## config.mk

```make
export PLATFORM = asap7
export DESIGN_NAME = seg7_scan_driver
export DESIGN_NICKNAME = d
export VERILOG_FILES = /design/src/rtl/seg7_pkg.sv /design/src/rtl/hex_seg7_dec.sv /design/src/rtl/seg7_scan_driver.sv
export SDC_FILE = /design/constraint.sdc
export NUM_CORES = 1
export LEC_CHECK = 0
export ABC_AREA = 1
export BUFFER_PORTS_ARGS = -buffer_cell BUFx2_ASAP7_75t_R
export CORE_ASPECT_RATIO = 1.1
export CORE_UTILIZATION = 60
export CORNER = TC
export CTS_CLUSTER_SIZE = 25
export DETAILED_ROUTE_END_ITERATION = 12
export GPL_ROUTABILITY_DRIVEN = 0
export GPL_TIMING_DRIVEN = 0
export PLACE_DENSITY_LB_ADDON = 0.12
export SLEW_MARGIN = 10
export SYNTH_ARGS = -nofsm -noshare
export SYNTH_HDL_FRONTEND = slang
export SYNTH_SLANG_ARGS = --single-unit
```

## constraint.sdc

```tcl
# times in ps, capacitances in fF
create_clock -name clk -period 530 [get_ports clk]
set_clock_uncertainty 10 [all_clocks]
set_input_delay 132.5 -clock clk [delete_from_list [all_inputs] [get_ports clk]]
set_output_delay 132.5 -clock clk [all_outputs]
set_load 2 [all_outputs]
```

## src/rtl/seg7_pkg.sv

```systemverilog
// Shared constants for the 7-segment scan driver: hex segment patterns,
// the nibble decode function and the per-slot state type.
package seg7_pkg;

  localparam int SEG_W = 7;

  // Segment order {a,b,c,d,e,f,g}, active-high
  localparam logic [SEG_W-1:0] SEG_HEX_0 = 7'b1111110;
  localparam logic [SEG_W-1:0] SEG_HEX_1 = 7'b0110000;
  localparam logic [SEG_W-1:0] SEG_HEX_2 = 7'b1101101;
  localparam logic [SEG_W-1:0] SEG_HEX_3 = 7'b1111001;
  localparam logic [SEG_W-1:0] SEG_HEX_4 = 7'b0110011;
  localparam logic [SEG_W-1:0] SEG_HEX_5 = 7'b1011011;
  localparam logic [SEG_W-1:0] SEG_HEX_6 = 7'b1011111;
  localparam logic [SEG_W-1:0] SEG_HEX_7 = 7'b1110000;
  localparam logic [SEG_W-1:0] SEG_HEX_8 = 7'b1111111;
  localparam logic [SEG_W-1:0] SEG_HEX_9 = 7'b1111011;
  localparam logic [SEG_W-1:0] SEG_HEX_A = 7'b1110111;
  localparam logic [SEG_W-1:0] SEG_HEX_B = 7'b0011111;
  localparam logic [SEG_W-1:0] SEG_HEX_C = 7'b1001110;
  localparam logic [SEG_W-1:0] SEG_HEX_D = 7'b0111101;
  localparam logic [SEG_W-1:0] SEG_HEX_E = 7'b1001111;
  localparam logic [SEG_W-1:0] SEG_HEX_F = 7'b1000111;

  typedef enum logic {
    ST_GUARD = 1'b0,
    ST_DRIVE = 1'b1
  } slot_state_t;

  function automatic logic [SEG_W-1:0] seg7_hex(input logic [3:0] nibble);
    logic [SEG_W-1:0] s;
    case (nibble)
      4'h0:    s = SEG_HEX_0;
      4'h1:    s = SEG_HEX_1;
      4'h2:    s = SEG_HEX_2;
      4'h3:    s = SEG_HEX_3;
      4'h4:    s = SEG_HEX_4;
      4'h5:    s = SEG_HEX_5;
      4'h6:    s = SEG_HEX_6;
      4'h7:    s = SEG_HEX_7;
      4'h8:    s = SEG_HEX_8;
      4'h9:    s = SEG_HEX_9;
      4'hA:    s = SEG_HEX_A;
      4'hB:    s = SEG_HEX_B;
      4'hC:    s = SEG_HEX_C;
      4'hD:    s = SEG_HEX_D;
      4'hE:    s = SEG_HEX_E;
      default: s = SEG_HEX_F;
    endcase
    return s;
  endfunction

endpackage

```

## src/rtl/hex_seg7_dec.sv

```systemverilog
// Combinational nibble to 7-segment decoder (full hex, active-high segments).
module hex_seg7_dec
  import seg7_pkg::*;
(
  input  logic [3:0]       nibble,
  output logic [SEG_W-1:0] seg
);

  always_comb begin
    seg = seg7_hex(nibble);
  end

endmodule

```

## src/rtl/seg7_scan_driver.sv

```systemverilog
// Time-multiplexed NUM_DIGITS 7-segment scan driver with dwell prescaler and
// anti-ghosting guard. Optional leading-zero suppression: SEG7_LEADING_ZERO_BLANK_EN.
//
//   state    | meaning
//   ST_GUARD | cnt < GUARD: all digits dark while the previous digit discharges
//   ST_DRIVE | cnt >= GUARD: digit idx driven from the shadow registers
module seg7_scan_driver
  import seg7_pkg::*;
#(
  parameter int NUM_DIGITS = 4,
  parameter int CLK_DIV    = 50000,
  parameter int GUARD      = 2
) (
  input  logic                    clk,
  input  logic                    rst,
  input  logic                    en,
  input  logic                    load,
  input  logic [4*NUM_DIGITS-1:0] value,
  input  logic [NUM_DIGITS-1:0]   dp_in,
  input  logic [NUM_DIGITS-1:0]   blank_in,
  output logic [SEG_W-1:0]        seg,
  output logic                    dp,
  output logic [NUM_DIGITS-1:0]   an,
  output logic                    slot_tick
);

  localparam int IDX_W = (NUM_DIGITS > 1) ? $clog2(NUM_DIGITS) : 1;
  localparam int CNT_W = $clog2(CLK_DIV);

  localparam logic [CNT_W-1:0] CNT_LAST  = CNT_W'(CLK_DIV - 1);
  localparam logic [CNT_W-1:0] CNT_GUARD = CNT_W'(GUARD);
  localparam logic [IDX_W-1:0] IDX_LAST  = IDX_W'(NUM_DIGITS - 1);

  logic [4*NUM_DIGITS-1:0] shadow_value;
  logic [NUM_DIGITS-1:0]   shadow_dp;
  logic [NUM_DIGITS-1:0]   shadow_blank;

  logic [CNT_W-1:0] cnt;
  logic [IDX_W-1:0] idx;

  slot_state_t             state;
  logic                    slot_last;
  logic [3:0]              sel_nibble;
  logic                    sel_dp;
  logic                    sel_blank;
  logic                    sel_suppress;
  logic [NUM_DIGITS-1:0]   an_onehot;
  logic [SEG_W-1:0]        dec_seg;

  always_comb begin
    state     = (cnt < CNT_GUARD) ? ST_GUARD : ST_DRIVE;
    slot_last = (cnt == CNT_LAST);
  end

  always_comb begin
    sel_nibble = 4'h0;
    sel_dp     = 1'b0;
    sel_blank  = 1'b0;
    an_onehot  = '0;
    for (int k = 0; k < NUM_DIGITS; k++) begin
      if (idx == IDX_W'(k)) begin
        sel_nibble   = shadow_value[4*k +: 4];
        sel_dp       = shadow_dp[k];
        sel_blank    = shadow_blank[k];
        an_onehot[k] = 1'b1;
      end
    end
  end

`ifdef SEG7_LEADING_ZERO_BLANK_EN
  logic zero_run;

  // Walk from the top digit down; a digit is suppressed only while every
  // nibble from the top down to it is zero. Digit 0 always shows.
  always_comb begin
    zero_run     = 1'b1;
    sel_suppress = 1'b0;
    for (int k = NUM_DIGITS - 1; k >= 0; k--) begin
      zero_run = zero_run & (shadow_value[4*k +: 4] == 4'h0);
      if ((idx == IDX_W'(k)) && (k > 0)) begin
        sel_suppress = zero_run;
      end
    end
  end
`else
  always_comb begin
    sel_suppress = 1'b0;
  end
`endif

  hex_seg7_dec u_dec (
    .nibble (sel_nibble),
    .seg    (dec_seg)
  );

  always_ff @(posedge clk) begin
    if (rst) begin
      shadow_value <= '0;
      shadow_dp    <= '0;
      shadow_blank <= '0;
      cnt          <= '0;
      idx          <= '0;
      seg          <= '0;
      dp           <= 1'b0;
      an           <= '0;
      slot_tick    <= 1'b0;
    end else begin
      if (load) begin
        shadow_value <= value;
        shadow_dp    <= dp_in;
        shadow_blank <= blank_in;
      end

      if (en) begin
        slot_tick <= slot_last;
        if (slot_last) begin
          cnt <= '0;
          idx <= (idx == IDX_LAST) ? '0 : idx + IDX_W'(1);
        end else begin
          cnt <= cnt + CNT_W'(1);
        end

        if (state == ST_GUARD) begin
          an  <= '0;
          seg <= '0;
          dp  <= 1'b0;
        end else begin
          an  <= an_onehot;
          seg <= (sel_blank || sel_suppress) ? '0 : dec_seg;
          dp  <= sel_blank ? 1'b0 : sel_dp;
        end
      end else begin
        // Scan position is frozen so re-enable resumes mid-slot
        an        <= '0;
        seg       <= '0;
        dp        <= 1'b0;
        slot_tick <= 1'b0;
      end
    end
  end

endmodule

```

=== After elaboration in Yosys (flattened, before gate mapping) ===
Memory sizes are Yosys's and may differ from the RTL's. A register that Yosys moved wholly into a read port is not among the register bits.
Index checks and enable logic that the tools add are counted.

* Register bits after elaboration: 48
* Latch bits: 0
* RAM bits: 0
* Memory bits (read-only): 112
* Bits of input ports: 28
* Output and inout port bits: 13
* Word-level logic and storage cells: 40
* Memories: 1

{| class="wikitable"
|+ Memories
! memory !! words !! bits a word !! rd ports !! clocked after Yosys merged registers in !! wr ports !! line !! source
|-
| (name not given) || 16 || 7 || 1 || 1 || 0 || seg7_pkg.sv:32 || <nowiki>case (nibble)</nowiki>
|}

* Add/sub/neg operators: 2
* $mul: 0
* Divide/modulo/power cells: 0
* Magnitude comparators: 1
* Equal/unequal tests: 4
* Shifts and indexed selects: 0
* Mux-type cells: 18
* Bitwise operators: 1
* Reductions and logical operators: 5

{| class="wikitable"
|+ Operators with widths
! cell !! count
|-
| adder 16 x 1 -> 16 bit (second input constant) || 1
|-
| == test 16 bit (second input constant) || 1
|-
| < comparator 16 x 2 -> 1 bit (second input constant) || 1
|-
| two-way mux 16 bit || 1
|-
| two-way mux 4 bit || 4
|-
| two-way mux 1 bit || 12
|-
| == test 2 bit (second input constant) || 2
|-
| OR reduction 4 bit || 1
|-
| OR reduction 3 bit || 1
|-
| adder 2 x 1 -> 2 bit (second input constant) || 1
|-
| == test 2 x 1 -> 1 bit (second input constant) || 1
|-
| zero test 2 bit || 1
|-
| two-way mux 2 bit || 1
|-
| AND reduction 2 bit || 1
|-
| OR reduction 2 bit || 1
|-
| NOT 1 bit || 1
|}

=== Longest topological paths before layout ===
Gate-level depths: netlist of run 1.

* Depth in word-level cells: 6
* Mapped depth: 10
* Mapped depth without buffers: 9

=== Modules after synthesis ===
A second synthesis of run 1 with hierarchy kept.

* Cell total of the unflattened synthesis: 344
* Area, all modules: 44.090 um2

{| class="wikitable"
|+ Modules (own cells, without submodules)
! module !! times used !! cells an instance !! area an instance (um2)
|-
| seg7_scan_driver || 1 || 304 || 39.351
|-
| hex_seg7_dec || 1 || 40 || 4.738
|}

=== Worst setup path after synthesis of run 1 ===
No wires, ideal clock.

* Path kind: input to register
* From: in en
* To: reg cnt[12]
* Data arrival time: 307.5 ps
* Data required time: 499.8 ps
* Setup slack: 192.3 ps
* Stages: 8
* Cells stage by stage: INVx2 NOR2x1 NAND3x1 NOR3x1 NAND3x1 INVx1 AO21x1 NOR2x1

{| class="wikitable"
|+ RTL lines
! item !! line !! source
|-
| start: declaration || seg7_scan_driver.sv:16 || <nowiki>input logic en,</nowiki>
|-
| end signal: assignment || seg7_scan_driver.sv:120 || <nowiki>cnt <= cnt + CNT_W'(1);</nowiki>
|-
| end: declaration || seg7_scan_driver.sv:38 || <nowiki>logic [CNT_W-1:0] cnt;</nowiki>
|}

=== Final worst setup path of run 1 ===
* From: reg idx[1]
* To: reg seg[3]

* Word-level cells in the longest chain between the ends: 6

{| class="wikitable"
|+ RTL lines
! item !! line !! source
|-
| start: declaration || seg7_scan_driver.sv:39 || <nowiki>logic [IDX_W-1:0] idx;</nowiki>
|-
| start signal: assignment || seg7_scan_driver.sv:118 || <nowiki>idx <= (idx == IDX_LAST) ? '0 : idx + IDX_W'(1);</nowiki>
|-
| zero test 2 bit || seg7_scan_driver.sv:61 || <nowiki>if (idx == IDX_W'(k)) begin</nowiki>
|-
| two-way mux 1 bit (4 in series) || seg7_scan_driver.sv:61 ||
|-
| OR reduction 4 bit (no line) || - ||
|-
| end: declaration || seg7_scan_driver.sv:21 || <nowiki>output logic [SEG_W-1:0] seg,</nowiki>
|}

Several ways; a longest one is shown, not always the timed one.
A chain may end at the register's enable or synchronous reset.

==> flow_summary.toml, run 1 <==
[cts]
cts_setup_buffers = 0
cts_tree = "done"
ctsHtreeMaxLevel = 2
cts-root-buf = "BUFx2"
cts-buffers-inserted = 5
path_clk_slew_ps = 50
cts_sinks = 55
hold_buffers = 0
clk_path_buf_depth = 2
cts-resized-gates = 0
clk_latency_ps = 60

[layout]
finalCoreUtilization_pct = 69.7
final_cells = 462
design_area_um2 = 47.8
nets = 426
drive_above_1_share_pct = 31.2
syn_to_final_growth_pct = 12.7
antenna-diode-count = 0

[worst_setup_path]
crit_family = "compound AO/OA/AOI/OAI gates"
cp-start-kind = "flip-flop"
crit_path_max_incr_delay_ps = 90
cp_slowest_cell = "DFFHQNx1"
crit_type = "reg2reg"
reg2reg_from = "idx[1]"
crit_buf_inv = 2
worstPathCellList = "INVx2 > NOR2x1 > AO22x1 > OAI21x1 > INVx4 > NAND2x1 > OAI21x1 > NOR2x2"
reg2reg_slack_ps = 199
endpoint_kind = "flip-flop"
crit_start = "idx[1]"
rr_worst_depth = 8
path_max_fanout = 8
required_ps = 566
worstPathArrival_ps = 367
cpMostUsedCell = "OAI21x1"
timing.rr.end = "seg[3]"

[placed_design]
dp.cells = 455
hpwlAfterDp_um = 541
portBuffers = 39
dp_slack_ps = 139
placed_area_um2 = 47.1

[sta]
setup_viol_count_final = 0
fmax_ghz = 3.02
finalCritPeriodShare_pct = 62.4
tightestPinTransition_ps = 96.7
hold_viol = 0
relSlewSlack_pct = 69.8
rsz0062_at_grt = "no"
hold_slack_ps = 47.5
period_minus_slack_ps = 331
fin_tns_setup_ps = 0
setup_ws_ps = 199
slew_viol_final = 0

[detailed_routing]
drc = 0
ant_nets = 0
firstDrtPassIters = 3
drt_iter0_drc = 27
vias_per_cell = 6.18
wl_per_cell_um = 1.49
drt_wl_total_um = 690
vias = 2855

[floorplan]
rows = 32
dieArea_um2 = 108
dieHeight_um = 10.8
initial_core_util_pct = 61.8
top_level_ports = 41
die_w_um = 10.0
core-area_um2 = 68.6

[power_and_ir_drop]
total_power_mw = 0.219
power_density_nw_per_um2 = 4580
cellLeakagePower_nw = 41.5
vdd_ir_drop_max_uv = 1270

[flow_run]
cap_violations = 0

[worst_hold_path]
min-delay-start = "cnt[10]"
hp-class = "reg2reg"
hold_depth = 1
holdPathEnd = "cnt[10]"

[yosys]
async_flop_share_pct = 0
ys_warn_count = 1
ys_seq_elements = 55
ys_seq_area_share_pct = 37.8
syn_avg_cell_area_um2 = 0.120
syn_nets = 380
yosysUniqueCellTypes = 31
netlist_instances = 352
synth_area_um2 = 42.4
synth-main-ff-cell = "DFFHQNx1"

[global_route]
grt-ovfl-total = 0
grtUsageTotal_pct = 8.46
grt_max_degree = 17
grt_first_pass_wirelength_mm = 1.18
grt_pass1_vias = 2776

[outcome]
status = "finished clean"
-- sequential cells by signal, indices dropped and copies added, names as in the netlist --
signal,cells
cnt,16
slot_tick,1
dp,1
shadow_dp,4
seg,7
idx,2
shadow_value,16
shadow_blank,4
an,4
-- where the power goes --
group / switching (mW) / internal [mW]
logic: 0.0177 / 0.0156
clock network: 0.0382 / 0.0189
registers: 0.00241 / 0.126
total: 0.0583 / 0.161
-- cells by family (layout without fill, tap and decap cells) --
group           Yosys count  count (layout)  share of synthesized area [%]
buf+inv                  80             126                           10.4
flops                    55              55                           37.8
compound gates          101             101                           25.6
simple gates            116             116                           26.2
-- worst max-delay path by stage --
stage / to / slack, ps / cells after the start
floorplan: cnt[12] / 192 / 8
global placement: cnt[12] / 142 / 9
detailed placement: cnt[12] / 139 / 9
CTS: seg[3] / 201 / 8
global route: seg[3] / 191 / 8
finish: seg[3] / 199 / 8
-- cell usage after synthesis (5+ instances only) --
master / instances / share of area [%]
AO21x1: 17 / 3.5
OA211x2: 6 / 1.7
NAND2x1: 47 / 9.7
OA21x2: 40 / 9.6
INVx2: 5 / 0.69
AOI21x1: 17 / 4.7
AND3x1: 12 / 2.5
INVx1: 59 / 6.1
OAI21x1: 15 / 4.1
AND2x2: 6 / 1.2
DFFHQNx1: 55 / 38
NAND3x1: 7 / 2.6
BUFx2: 9 / 1.5
NOR2x1: 31 / 6.4
-- metal layers --
layer / global-route usage [%] / up-vias / wire length [um]
M1: - / 1211 / -
M2: 17.5 / 1501 / 266
M3: 18.3 / 113 / 348
M4: 2.16 / 30 / 47
M5: 3.00 / 0 / 27
M6: 0 / 0 / 0
M7: 0 / - / 0
-- cell usage in the layout, fill, tap and decap left out, drive strengths merged --
| master | n |
|---|---|
| OR3 | 2 |
| NAND3 | 7 |
| NOR2 | 33 |
| AOI211 | 1 |
| NOR3 | 2 |
| OAI21 | 15 |
| AOI21 | 17 |
| OA21 | 40 |
| OR2 | 1 |
| OA211 | 6 |
| AO22 | 2 |
| AND2 | 6 |
| OR4 | 2 |
| AND4 | 2 |
| NAND2 | 49 |
| BUF | 58 |
| AO221 | 1 |
| AOI22 | 1 |
| DFFHQN | 55 |
| AO21 | 17 |
| INV | 68 |
| OAI22 | 1 |
| AND3 | 12 |
-- layout make-up --
type | instances | area [um2]
multi-input cells | 217 | 22.0
fillers | 393 | 20.8
repair buffers | 39 | 2.84
flip-flops and latches | 55 | 16.0
well taps | 64 | 1.87
clock buffers | 6 | 0.569
plain buffers | 13 | 1.30
clock inverters | 1 | 0.102
inverters | 67 | 3.11
Note: power is estimated with default switching activity, not from simulation.
==> run 2: changes to the inputs <==
Settings changed: ABC_AREA 1 to 0, CORE_UTILIZATION 60 to 58.
Clock period 530 ps to 320 ps, I/O delays scaled along.
==> run 2 against run 1 <==
Non-clock buffer count is 8 higher. Hold slack worse by 33 ps. Synthesized cell count is 20% lower. Global-route usage is 0.58 points lower. Synthesized area is 9.0% lower. Worst setup slack worse by 190 ps. Utilization is 1.4 points lower. Register-to-register slack worse by 190 ps. Sequential share of layout area is 2.8 points higher. Critical path depth is 2 lower. Clock power is 49% higher. Via count is 9.1% lower. Critical path type unchanged. Critical endpoint is now cnt[11]. Largest cell class unchanged. Highest routed layer unchanged.
==> flow_summary.toml, run 2 <==
[outcome]
status = "finished clean"

[worst_hold_path]
holdPathEnd = "slot_tick"
hp-class = "in2reg"
hold_depth = 2
min-delay-start = "rst"

[global_route]
grt_first_pass_wirelength_mm = 1.06
grtUsageTotal_pct = 7.88
grt-ovfl-total = 0
grt_pass1_vias = 2465
grt_max_degree = 17

[yosys]
ys_seq_elements = 55
synth_common_cells = "55 x DFFHQNx1, 42 x NAND2x1, 40 x OA211x2"
async_flop_share_pct = 0
synth-main-ff-cell = "DFFHQNx1"
yosysUniqueCellTypes = 26
ys_warn_count = 1
netlist_instances = 282
yosysMostFrequentCell = "DFFHQNx1"
synth_area_um2 = 38.6
ys_seq_area_share_pct = 41.6
synth_area_leader_cell = "DFFHQNx1"
syn_avg_cell_area_um2 = 0.137
syn_nets = 310
synth.top_cells.by_area = "DFFHQNx1 42%, OA211x2 12%, NAND2x1 9.5%, AND2x2 4.3%, AO211x2 4.2%"
yosys.area.top_type_share_pct = 41.6

[detailed_routing]
drt_wl_total_um = 648
firstDrtPassIters = 3
drt_iter0_drc = 35
wl_per_cell_um = 1.64
vias = 2594
ant_nets = 0
vias_per_cell = 6.57
drc = 0

[layout]
nets = 360
mostFrequentLayoutCells = "61 x BUFx2, 55 x DFFHQNx1, 42 x NAND2x1"
fillers = 370
register_area_um2 = 16.0
top_regs = "cnt: 16 flops, shadow_value: 16 flops, seg: 7 flops"
mostFrequentLayoutCell = "BUFx2"
multi_input_area_um2 = 20.1
design_area_um2 = 44.1
syn_to_final_growth_pct = 14.4
final_cells = 395
drive_above_1_share_pct = 45.6
antenna-diode-count = 0

[worst_setup_path]
endpoint_kind = "flip-flop"
required_ps = 358
cp-start-kind = "flip-flop"
reg2reg_slack_ps = 9
crit_type = "reg2reg"
worstPathArrival_ps = 349
rr_worst_depth = 6
reg2reg_from = "cnt[2]"
timing.rr.end = "cnt[11]"
path_max_fanout = 9

[sta]
period_minus_slack_ps = 311
slew_viol_final = 0
fmax_ghz = 3.22
finalCritPeriodShare_pct = 97.2
hold_viol = 0
rsz0062_at_grt = "no"
setup_viol_count_final = 0
fin_tns_setup_ps = 0
relSlewSlack_pct = 80.3
tightestPinTransition_ps = 63.1

[power_and_ir_drop]
vdd_ir_drop_max_uv = 1990
power_density_nw_per_um2 = 7940
cellLeakagePower_nw = 38.8

[cts]
cts_tree = "done"
clk_path_buf_depth = 2
ctsHtreeMaxLevel = 2
cts-root-buf = "BUFx2"
cts_setup_buffers = 1
hold_buffers = 0
cts-resized-gates = 0
clk_latency_ps = 60
path_clk_slew_ps = 51
cts_sinks = 55
cts-buffers-inserted = 5

[placed_design]
hpwlAfterDp_um = 500
dp.cells = 384
placed_area_um2 = 43.3
portBuffers = 40

[floorplan]
rows = 31
dieArea_um2 = 103
top_level_ports = 41
core-area_um2 = 64.6
initial_core_util_pct = 59.7
dieHeight_um = 10.6
die_w_um = 9.78

[flow_run]
cap_violations = 0
[run 2: cell types whose count changed in the layout (fill, tap and decap cells not counted), sizes merged, moves of 8 or more]
cell | previous run | this run
OR3 | 2 | 10
BUF | 58 | 66
AOI21 | 17 | 0
OA211 | 6 | 40
INV | 68 | 28
AO21 | 17 | 2
NOR2 | 33 | 4
AND2 | 6 | 20
OAI21 | 15 | 5
OA21 | 40 | 1
[run 2: kinds of logic (layout without fill, tap and decap cells)]
family | Yosys count | after routing | synth area share [%]
compound gates | 63 | 63 | 21.9
xor+xnor | 10 | 10 | 4.16
fa+ha+maj | 1 | 1 | 0.340
buf+inv | 43 | 94 | 6.24
flops | 55 | 55 | 41.6
simple gates | 110 | 110 | 25.8
[run 2: metrics by stage]
step	total power, mW	util (%)	hold slack, ps	setup WS, ps
after global placement	0.274	67.0	59.6	-8.98
final	0.350	68.3	14.6	9.05
after CTS	0.351	68.0	15.2	4.29
after global routing	0.359	68.3	11.3	2.29
after detailed placement	0.274	67.0	59.9	-13.3
after floorplan	0.263	-	56.3	13.6
[run 2: final cells by class]
type,instances,area share [%]
clock buffers,6,0.991
multi-input cells,184,45.6
plain buffers,17,2.87
flip-flops and latches,55,36.3
repair buffers,43,7.20
inverters,26,2.58
well taps,62,4.10
clock inverters,2,0.330
[run 2: power breakdown]
| part | total (mW) | internal, mW | leakage (nW) | switching (mW) |
|---|---|---|---|---|
| logic | 0.0490 | 0.0266 | 26.0 | 0.0223 |
| clock network | 0.0853 | 0.0219 | 0.563 | 0.0634 |
| registers | 0.216 | 0.210 | 12.3 | 0.00647 |
| total | 0.350 | 0.258 | 38.8 | 0.0922 |
[run 2: worst max-delay path by stage]
stage / from / to / cells after the start
floorplan: cnt[2] / cnt[11] / 6
global placement: en / cnt[11] / 7
detailed placement: en / cnt[11] / 7
CTS: cnt[3] / cnt[11] / 6
global route: cnt[2] / cnt[11] / 6
finish: cnt[2] / cnt[11] / 6
[run 2: worst max-delay path: stages, from the launching register on]
cell and delay (ps):
DFFHQNx1 64, OR3x1 31, OR5x1 47, BUFx3 27, OR5x1 61, XOR2x2 41
AND2x4 18
[run 2: metal layers]
metal,wire [um],GRT usage [%]
M2,250,16.0
M6,0,0
M7,0,0
M5,21,2.47
M3,322,16.9
M4,53,2.80
==> run 3: changes to the inputs <==
Settings changed: PLACE_DENSITY_LB_ADDON 0.12 to 0.25.
==> run 3 against run 2 <==
Design area grew 0.36%. Final cell count fell by 0.25%. Sequential power is essentially flat. Die area stayed put. Hold slack improved by 5.3 ps. Critical path depth stayed put. First-iteration DRC count increased by 29%. Total power grew 2.5%. Worst setup slack lost 3.7 ps. Register-to-register slack got worse by 4 ps. Largest power group unchanged. Clock-buffer cell count grew 1. Critical endpoint unchanged.
==> flow_summary.toml, run 3 (synthesis gave the netlist of run 2 again) <==
[cts]
cts-buffers-inserted = 5
path_clk_slew_ps = 46
cts-root-buf = "BUFx2"
hold_buffers = 0
cts_sinks = 55
clk_latency_ps = 59
ctsHtreeMaxLevel = 2
clk_path_buf_depth = 2
cts_tree = "done"

[detailed_routing]
topRoutingLayerUsed = "M5"
firstDrtPassIters = 4
wl_per_cell_um = 1.53
drt_iter0_drc = 45
drt_wl_total_um = 602
wl_m4_um = 49
vias_per_cell = 6.56
drc = 0
wl_m2_um = 249
vias = 2586
wl_m3_um = 284
ant_nets = 0

[global_route]
grt-ovfl-total = 0
grt_pass1_vias = 2450
grt_first_pass_wirelength_mm = 1.03
grt_max_degree = 16
grtUsageTotal_pct = 7.48

[sta]
relSlewSlack_pct = 81.1
hold_viol = 0
fin_tns_setup_ps = 0
finalCritPeriodShare_pct = 98.3
tightestPinTransition_ps = 60.5
period_minus_slack_ps = 315
slew_viol_final = 0
setup_viol_count_final = 0
rsz0062_at_grt = "no"
fmax_ghz = 3.18

[worst_setup_path]
rr_worst_depth = 6
endpoint_kind = "flip-flop"
path_max_fanout = 9
required_ps = 357
worstPathArrival_ps = 352
crit_type = "reg2reg"
cp-start-kind = "flip-flop"

[power_and_ir_drop]
switchingPower_mw = 0.0881
cellLeakagePower_nw = 39.3
sw_frac_of_total_pct = 24.5
combPwrFrac_pct = 13.6
power_density_nw_per_um2 = 8110
clockPowerShare_pct = 26.2
seqPwrFrac_pct = 60.2
p_int_mw = 0.271
vdd_ir_drop_max_uv = 2160

[floorplan]
dieHeight_um = 10.6
core-area_um2 = 64.6
top_level_ports = 41
initial_core_util_pct = 59.7
rows = 31
dieArea_um2 = 103
die_w_um = 9.78

[flow_run]
cap_violations = 0

[layout]
register_area_um2 = 16.0
nets = 360
final_cells = 394
fillers = 338
top_regs = "cnt: 16 flops, shadow_value: 16 flops, seg: 7 flops"
mostFrequentLayoutCell = "BUFx2"
syn_to_final_growth_pct = 14.9
multi_input_area_um2 = 20.1
drive_above_1_share_pct = 45.5
mostFrequentLayoutCells = "60 x BUFx2, 55 x DFFHQNx1, 42 x NAND2x1"
antenna-diode-count = 0

[outcome]
status = "finished clean"

[placed_design]
hpwlAfterDp_um = 476
portBuffers = 40
dp.cells = 384

[worst_hold_path]
hold_depth = 2
hp-class = "in2reg"
==> run 3: critical path: stages (launching register included) <==
cell	delay, ps
DFFHQNx1	70
OR3x1	33
OR5x1	50
BUFx6f	24
OR5x1	58
XOR2x2	40
AND2x4	18
==> run 3: metrics by stage <==
stage / hold WS (ps) / setup WS [ps] / utilization, % / instance area [um2] / power [mW]
after floorplan: 56.3 / 13.6 / - / 38.6 / 0.263
after global placement: 58.7 / -9.59 / 67.0 / 43.3 / 0.273
after global routing: 17.1 / 0.332 / 68.6 / 44.3 / 0.368
after CTS: 18.7 / 2.51 / 68.3 / 44.2 / 0.360
final: 19.9 / 5.32 / 68.6 / 44.3 / 0.359
after detailed placement: 60.1 / -11.3 / 67.0 / 43.3 / 0.274
==> run 3: final timing paths <==
path / start / end / slack (ps)
worst max register to register: cnt[4] / cnt[11] / 5
worst min register to register: cnt[5] / cnt[5] / 59
worst min-delay path: rst / slot_tick / 20
worst max-delay path: cnt[4] / cnt[11] / 5
==> run 3: layout make-up <==
type | count | area share, %
Tap cell | 62 | 4.08
Timing Repair Buffer | 43 | 7.17
Clock buffer | 7 | 1.55
Sequential cell | 55 | 36.2
Inverter | 26 | 2.57
Buffer | 17 | 2.99
Multi-Input combinational cell | 184 | 45.4
==> run 3: what timing repair did <==
action,in CTS,in global routing
setup buffers,2,1
pin swaps,0,1
endpoints found under the setup margin,1,1
cloned,0,0
resized for setup,0,1
==> run 3: power by group through the flow <==
stage / Combinational, mW / Clock [mW] / Sequential (mW)
2_1_floorplan: 0.0384 / 0 / 0.225
3_3_place_gp: 0.0480 / 0 / 0.225
3_5_place_dp: 0.0484 / 0 / 0.226
4_1_cts: 0.0487 / 0.0949 / 0.216
5_1_grt: 0.0512 / 0.100 / 0.217
6_report: 0.0488 / 0.0942 / 0.216
==> run 3: layer usage <==
layer	GRT usage, %	up-vias
M4	2.76	23
M1	-	1078
M6	0	0
M3	14.7	116
M7	0	-
M2	16.5	1369
M5	2.39	0
